===== src/rtl/io_responder.sv =====
// io_responder: peripheral end of the CPU IO read/write path for the 0xFFFFFCxx window.
// Reads return debounced switch data combinationally. Writes latch the LED register and
// the 7-segment data register. The block also drives a multiplexed 6-digit hex display.
//
// Ports:
//   clock     CPU clock
//   reset     asynchronous, active-low reset
//   io_read   IO read strobe
//   io_write  IO write strobe
//   addr      low 10 bits of the access address
//   io_wdata  CPU write data
//   io_rdata  read data returned to the CPU (combinational)
//   switches  raw board switches (asynchronous)
//   leds      LED drive
//   seg       segments {dp,g..a}, active-low
//   an        digit enables, active-low one-hot; an[7:6] stay high
//
// Configuration macro: IO_READBACK_EN makes the LED and display registers readable.
module io_responder #(
    parameter int unsigned DEBOUNCE_CYCLES = 20000,
    parameter int unsigned SCAN_DIV        = 16384,
    parameter logic [9:0]  LED_ADDR        = 10'h060,
    parameter logic [9:0]  SW_ADDR         = 10'h070,
    parameter logic [9:0]  SEG_ADDR        = 10'h080
) (
    input  logic        clock,
    input  logic        reset,
    input  logic        io_read,
    input  logic        io_write,
    input  logic [9:0]  addr,
    input  logic [23:0] io_wdata,
    output logic [23:0] io_rdata,
    input  logic [23:0] switches,
    output logic [23:0] leds,
    output logic [7:0]  seg,
    output logic [7:0]  an
);

    localparam int unsigned DATA_W  = 24;
    localparam int unsigned CNT_W   = $clog2(DEBOUNCE_CYCLES) + 1;
    localparam int unsigned SCAN_W  = $clog2(SCAN_DIV) + 1;
    localparam int unsigned DIGIT_W = 3;

    logic [DATA_W-1:0]  leds_q, leds_d;
    logic [DATA_W-1:0]  seg_reg_q, seg_reg_d;
    logic [DATA_W-1:0]  sync1_q, sync1_d;
    logic [DATA_W-1:0]  sync2_q, sync2_d;
    logic [DATA_W-1:0]  cand_q, cand_d;
    logic [DATA_W-1:0]  sw_stable_q, sw_stable_d;
    logic [CNT_W-1:0]   cnt_q, cnt_d;
    logic [SCAN_W-1:0]  scan_q, scan_d;
    logic [DIGIT_W-1:0] digit_q, digit_d;
    logic [7:0]         seg_q, seg_d;
    logic [7:0]         an_q, an_d;

    // Hex nibble to active-low segment pattern, dp off.
    function automatic logic [7:0] hex_to_seg(input logic [3:0] nib);
        logic [7:0] s;
        case (nib)
            4'h0: s = 8'hC0;
            4'h1: s = 8'hF9;
            4'h2: s = 8'hA4;
            4'h3: s = 8'hB0;
            4'h4: s = 8'h99;
            4'h5: s = 8'h92;
            4'h6: s = 8'h82;
            4'h7: s = 8'hF8;
            4'h8: s = 8'h80;
            4'h9: s = 8'h90;
            4'hA: s = 8'h88;
            4'hB: s = 8'h83;
            4'hC: s = 8'hC6;
            4'hD: s = 8'hA1;
            4'hE: s = 8'h86;
            default: s = 8'h8E;
        endcase
        return s;
    endfunction

    // Next-state logic: register writes, switch debounce, display scan.
    always_comb begin
        leds_d      = leds_q;
        seg_reg_d   = seg_reg_q;
        sync1_d     = switches;
        sync2_d     = sync1_q;
        cand_d      = cand_q;
        sw_stable_d = sw_stable_q;
        cnt_d       = cnt_q;
        scan_d      = scan_q;
        digit_d     = digit_q;
        seg_d       = seg_q;
        an_d        = an_q;

        if (io_write) begin
            if (addr == LED_ADDR) begin
                leds_d = io_wdata;
            end
            if (addr == SEG_ADDR) begin
                seg_reg_d = io_wdata;
            end
        end

        // Any change of the synchronised value restarts the stability count.
        if (sync2_q != cand_q) begin
            cand_d = sync2_q;
            cnt_d  = '0;
        end else if (cnt_q == CNT_W'(DEBOUNCE_CYCLES - 1)) begin
            sw_stable_d = cand_q;
        end else begin
            cnt_d = cnt_q + CNT_W'(1);
        end

        // Digit and its segment pattern update together only at a slot boundary,
        // so a new display value shows up at the next refresh without restarting the scan.
        if (scan_q == SCAN_W'(SCAN_DIV - 1)) begin
            scan_d  = '0;
            digit_d = (digit_q == DIGIT_W'(5)) ? '0 : digit_q + DIGIT_W'(1);
            an_d    = ~(8'h01 << digit_d);
            seg_d   = hex_to_seg(seg_reg_q[{digit_d, 2'b00} +: 4]);
        end else begin
            scan_d = scan_q + SCAN_W'(1);
        end
    end

    // State registers.
    always_ff @(posedge clock or negedge reset) begin
        if (!reset) begin
            leds_q      <= '0;
            seg_reg_q   <= '0;
            sync1_q     <= '0;
            sync2_q     <= '0;
            cand_q      <= '0;
            sw_stable_q <= '0;
            cnt_q       <= '0;
            scan_q      <= '0;
            digit_q     <= '0;
            seg_q       <= 8'hC0;
            an_q        <= 8'hFE;
        end else begin
            leds_q      <= leds_d;
            seg_reg_q   <= seg_reg_d;
            sync1_q     <= sync1_d;
            sync2_q     <= sync2_d;
            cand_q      <= cand_d;
            sw_stable_q <= sw_stable_d;
            cnt_q       <= cnt_d;
            scan_q      <= scan_d;
            digit_q     <= digit_d;
            seg_q       <= seg_d;
            an_q        <= an_d;
        end
    end

    // Zero-latency read mux for the single-cycle CPU.
    always_comb begin
        io_rdata = '0;
        if (io_read) begin
            if (addr == SW_ADDR) begin
                io_rdata = sw_stable_q;
            end
`ifdef IO_READBACK_EN
            else if (addr == LED_ADDR) begin
                io_rdata = leds_q;
            end else if (addr == SEG_ADDR) begin
                io_rdata = seg_reg_q;
            end
`endif
        end
    end

    assign leds = leds_q;
    assign seg  = seg_q;
    assign an   = an_q;

endmodule


===== config.mk =====
export PLATFORM = asap7
export DESIGN_NAME = io_responder
export DESIGN_NICKNAME = d
export VERILOG_FILES = /design/src/rtl/io_responder.sv
export SDC_FILE = /design/constraint.sdc
export NUM_CORES = 1
export LEC_CHECK = 0
export BUFFER_PORTS_ARGS = -buffer_cell BUFx4_ASAP7_75t_R
export CAP_MARGIN = 20
export CORE_MARGIN = 1.2
export CORE_UTILIZATION = 55
export CORNER = TC
export DETAILED_ROUTE_END_ITERATION = 10
export GPL_TIMING_DRIVEN = 0
export PLACE_DENSITY = 0.81
export SYNTH_ARGS = -nofsm -noshare
export SYNTH_HDL_FRONTEND = slang
export SYNTH_SLANG_ARGS = --single-unit

===== constraint.sdc =====
# times in ps, capacitances in fF
create_clock -name clock -period 870 [get_ports clock]
set_input_delay 174 -clock clock [delete_from_list [all_inputs] [get_ports clock]]
set_output_delay 174 -clock clock [all_outputs]
set_load 1 [all_outputs]

==> summary.md <==
| Metric | Value |
|---|---|
| Outcome | complete, no violations |
| WS Path Type | in -> out |
| Synthesized area | 119 µm² |
| Ant. Diodes | 0 |
| Hold-fix buffers at CTS | 0 |
| Post-CTS setup buffer count | 0 |
| CP Launch Point | addr[9] |
| Pwr Total | ~0.43 mW |
| Die W | between 15 and 20 µm |
| Sequence of cells on the critical path | BUFx4, OR4x1, OR3x1, INVx1, AND4x1, NAND3x1, BUFx2, NOR2x1, BUFx4 |
| Critical path arrival | 450 ps |
| Unique masters post-synth | 30 |
| Number of global-route vias before repair | a little under 7,000 |
| Post-Synthesis Cells | just over 700 |
| Number of remaining DRC errors | 0 |
| Cell mode on critical path | BUFx4 |
| Final wirelength | 2100 µm |
| Area Overhead vs Synth | 26.1% |
| Worst hold path startpoint | sync1_q[4] |
| Cts bufs inserted | 17 |
| Achievable frequency | approximately 1600 MHz |
| Synth top area cells | DFFASRHQNx1 (61%), NOR2x1 (5.9%), AO21x1 (4.1%) |
| Worst-skew pair later-pin latency | ~87 ps |
| CTS Root Cell | BUFx4 |
| GRT Resource Usage Total | 0.0908 |
| Die height | 17.1 µm |
| Seq cells post-synth | ~190 |
| Synth Area per Inst | 0.168 µm² |
| # rows | 53 |
| GRT overflow | 0 |
| Utilization after layout | 0.715 |
| CTS resizes | 0 |
| Core area | 209 µm² |
| Leak | 115 nW |
| Top cell type's share of synthesized area | 0.613 |
| Largest net degree at the start of global routing | just under 70 |
| Bufs on Longest Clock Path | 2 |
| Total iterations of the first detailed-routing run | 3 |
| Worst-path fanout max | 10 |
| Relative slew slack | 0.660 |
| CTS tree | built |
| H-tree Lvls | 4 |
| Reg-to-Reg Start | scan_q[1] |
| Max-capacitance violation count | 0 |
| Placer congestion estimate | 0.573 |
| Buffers on Ports | roughly 120 |
| Hpwl dp | roughly 1600 µm |
| Die area | 292 µm² |
| Antenna Violating Nets Remaining | 0 |
| Sequential area share after synthesis | 0.613 |
| Drt first-iter violations | around 190 |
| CP peak stage delay | just over 50 ps |
| # setup viols final | 0 |
| Pwr dens | between 2000 and 3000 mW/mm² |
| DR vias | about 7,500 |
| Slew Limit Fails | 0 |
| First-pass GRT wire length | roughly 3400 µm |
| Wirelength per Cell | ~1.8 µm |
| IO Pins | 126 |
| Hold WC Path Type | reg -> reg |
| Final clock skew | approximately 7.6 ps |
| Final #Nets | approximately 1,100 |
| Final Non-Filler Cells | ~1,200 |
| DR vias/cell | 6.42 |
| Fin crit share | 0.718 |
| Slowest CP cell | BUFx2 |
| Worst Path Required | 696 ps |
| Clock sink count | roughly 190 |
| Startpoint types | primary input |
| Clock slew at reported path FFs | about 18 ps |
| Final Hold Vio Count | 0 |
| Setup TNS Final | 0 ps |
| RSZ-0062 raised after global routing | no |
| YS warnings | 1 |
| Fraction of layout cells with a size suffix above 1 | 0.264 |
| Placed Cells | 1,132 |
| VDD IR max | 1.55 mV |
| Tmin final | 624 ps |
| Critical path endpoint category | output pin |
| Top cell type by total area after synthesis | DFFASRHQNx1 |
| Worst-Margin Slew | about 110 ps |
| Initial Util | 0.567 |
[metrics by stage]
step	setup WS (ps)	cell area, µm²	hold WS (ps)
4_1_cts	244	150	42.4
3_3_place_gp	248	143	46.7
6_report	246	150	41.7
2_1_floorplan	319	127	46.6
3_5_place_dp	245	144	47.0
5_1_grt	232	150	44.2
[area by class of cell]
class | count | area (µm²)
Sequential cell | 192 | 72.8
Fill cell | 988 | 59.6
Multi-Input combinational cell | 380 | 39.2
Timing Repair Buffer | 126 | 13.9
Tie cell | 194 | 8.49
Inverter | 103 | 4.52
Clock buffer | 18 | 3.54
Tap cell | 106 | 3.09
Buffer | 31 | 2.26
Clock inverter | 13 | 2.10
[kinds of logic after synthesis]
kind of cell / synth area share
other cells: 0.000368
flops: 0.613
simple gates: 0.157
buf+inv: 0.0571
fa+ha+maj: 0.00110
xor+xnor: 0.0540
compound gates: 0.118
[power by group]
part / switching [mW] / total (mW) / internal [mW]
combinational: 0.0183 / 0.0358 / 0.0174
clock: 0.100 / 0.193 / 0.0927
sequential: 0.00460 / 0.198 / 0.194
total: 0.123 / 0.427 / 0.304
[sequential cells by signal, summed over array words and instances (netlist names)]
name	cells
an	7
seg	7
seg_reg_q	24
leds	24
digit_q	3
sw_stable_q	24
sync2_q	24
cnt_q	16
cand_q	24
scan_q	15
sync1_q	24
[cells in the final DEF (no fill, tap or decap), types with 4 or more instances in the layout]
cell type / instances
AND2x2: 11
AND3x1: 42
AND4x1: 6
AND5x1: 4
AO21x1: 56
AOI21x1: 28
BUFx10: 16
BUFx2: 31
BUFx4: 123
DFFASRHQNx1: 192
INVx1: 102
INVx3: 5
NAND2x1: 15
NOR2x1: 80
OA211x2: 4
OA21x2: 19
OAI21x1: 13
OR2x2: 11
OR3x1: 27
OR4x1: 6
OR5x1: 4
TIEHIx1: 194
XNOR2x2: 28
XOR2x2: 12
[worst max-delay path, delay by kind of cell]
kind	cells	cell delay (ps)
buffers and inverters	4	111
AND/OR/NAND/NOR	5	159
[worst paths after layout]
kind / end / slack, ps / depth (start not counted)
max: io_rdata[4] / 246 / 9
min: sync2_q[4] / 42 / 1
max reg2reg: seg[6] / 447 / 7
min reg2reg: sync2_q[4] / 42 / 1
max in group asynchronous: sw_stable_q[14] / 639 / 3
min in group asynchronous: leds[7] / 83 / 1
[Yosys cell counts, drive strengths merged]
library cell / number
AND3: 42
AND2: 11
OR2: 11
OR3: 27
AO221: 3
AND5: 4
BUF: 31
OAI21: 13
XNOR2: 28
AO21: 56
OA211: 4
NOR2: 80
OR4: 6
AOI221: 2
TIEHI: 1
AND4: 6
NAND3: 1
MAJ: 1
AOI21: 28
OA21: 19
DFFASRHQN: 192
INV: 103
AOI22: 2
AO22: 1
NAND2: 15
XOR2: 12
AO211: 1
OA22: 3
OR5: 4
[routing by layer]
layer  wire length [µm]  vias up  GRT usage  share of wire
M7                    0        -          0              0
M6                    0        0          0              0
M5                   62        0     0.0210          0.029
M4                  270       68     0.0375           0.13
M3                 1070      500      0.184           0.51
M2                  703     4150      0.205           0.33
M1                    -     2750          -              -
No activity file was read; power rests on OpenSTA's default activity.
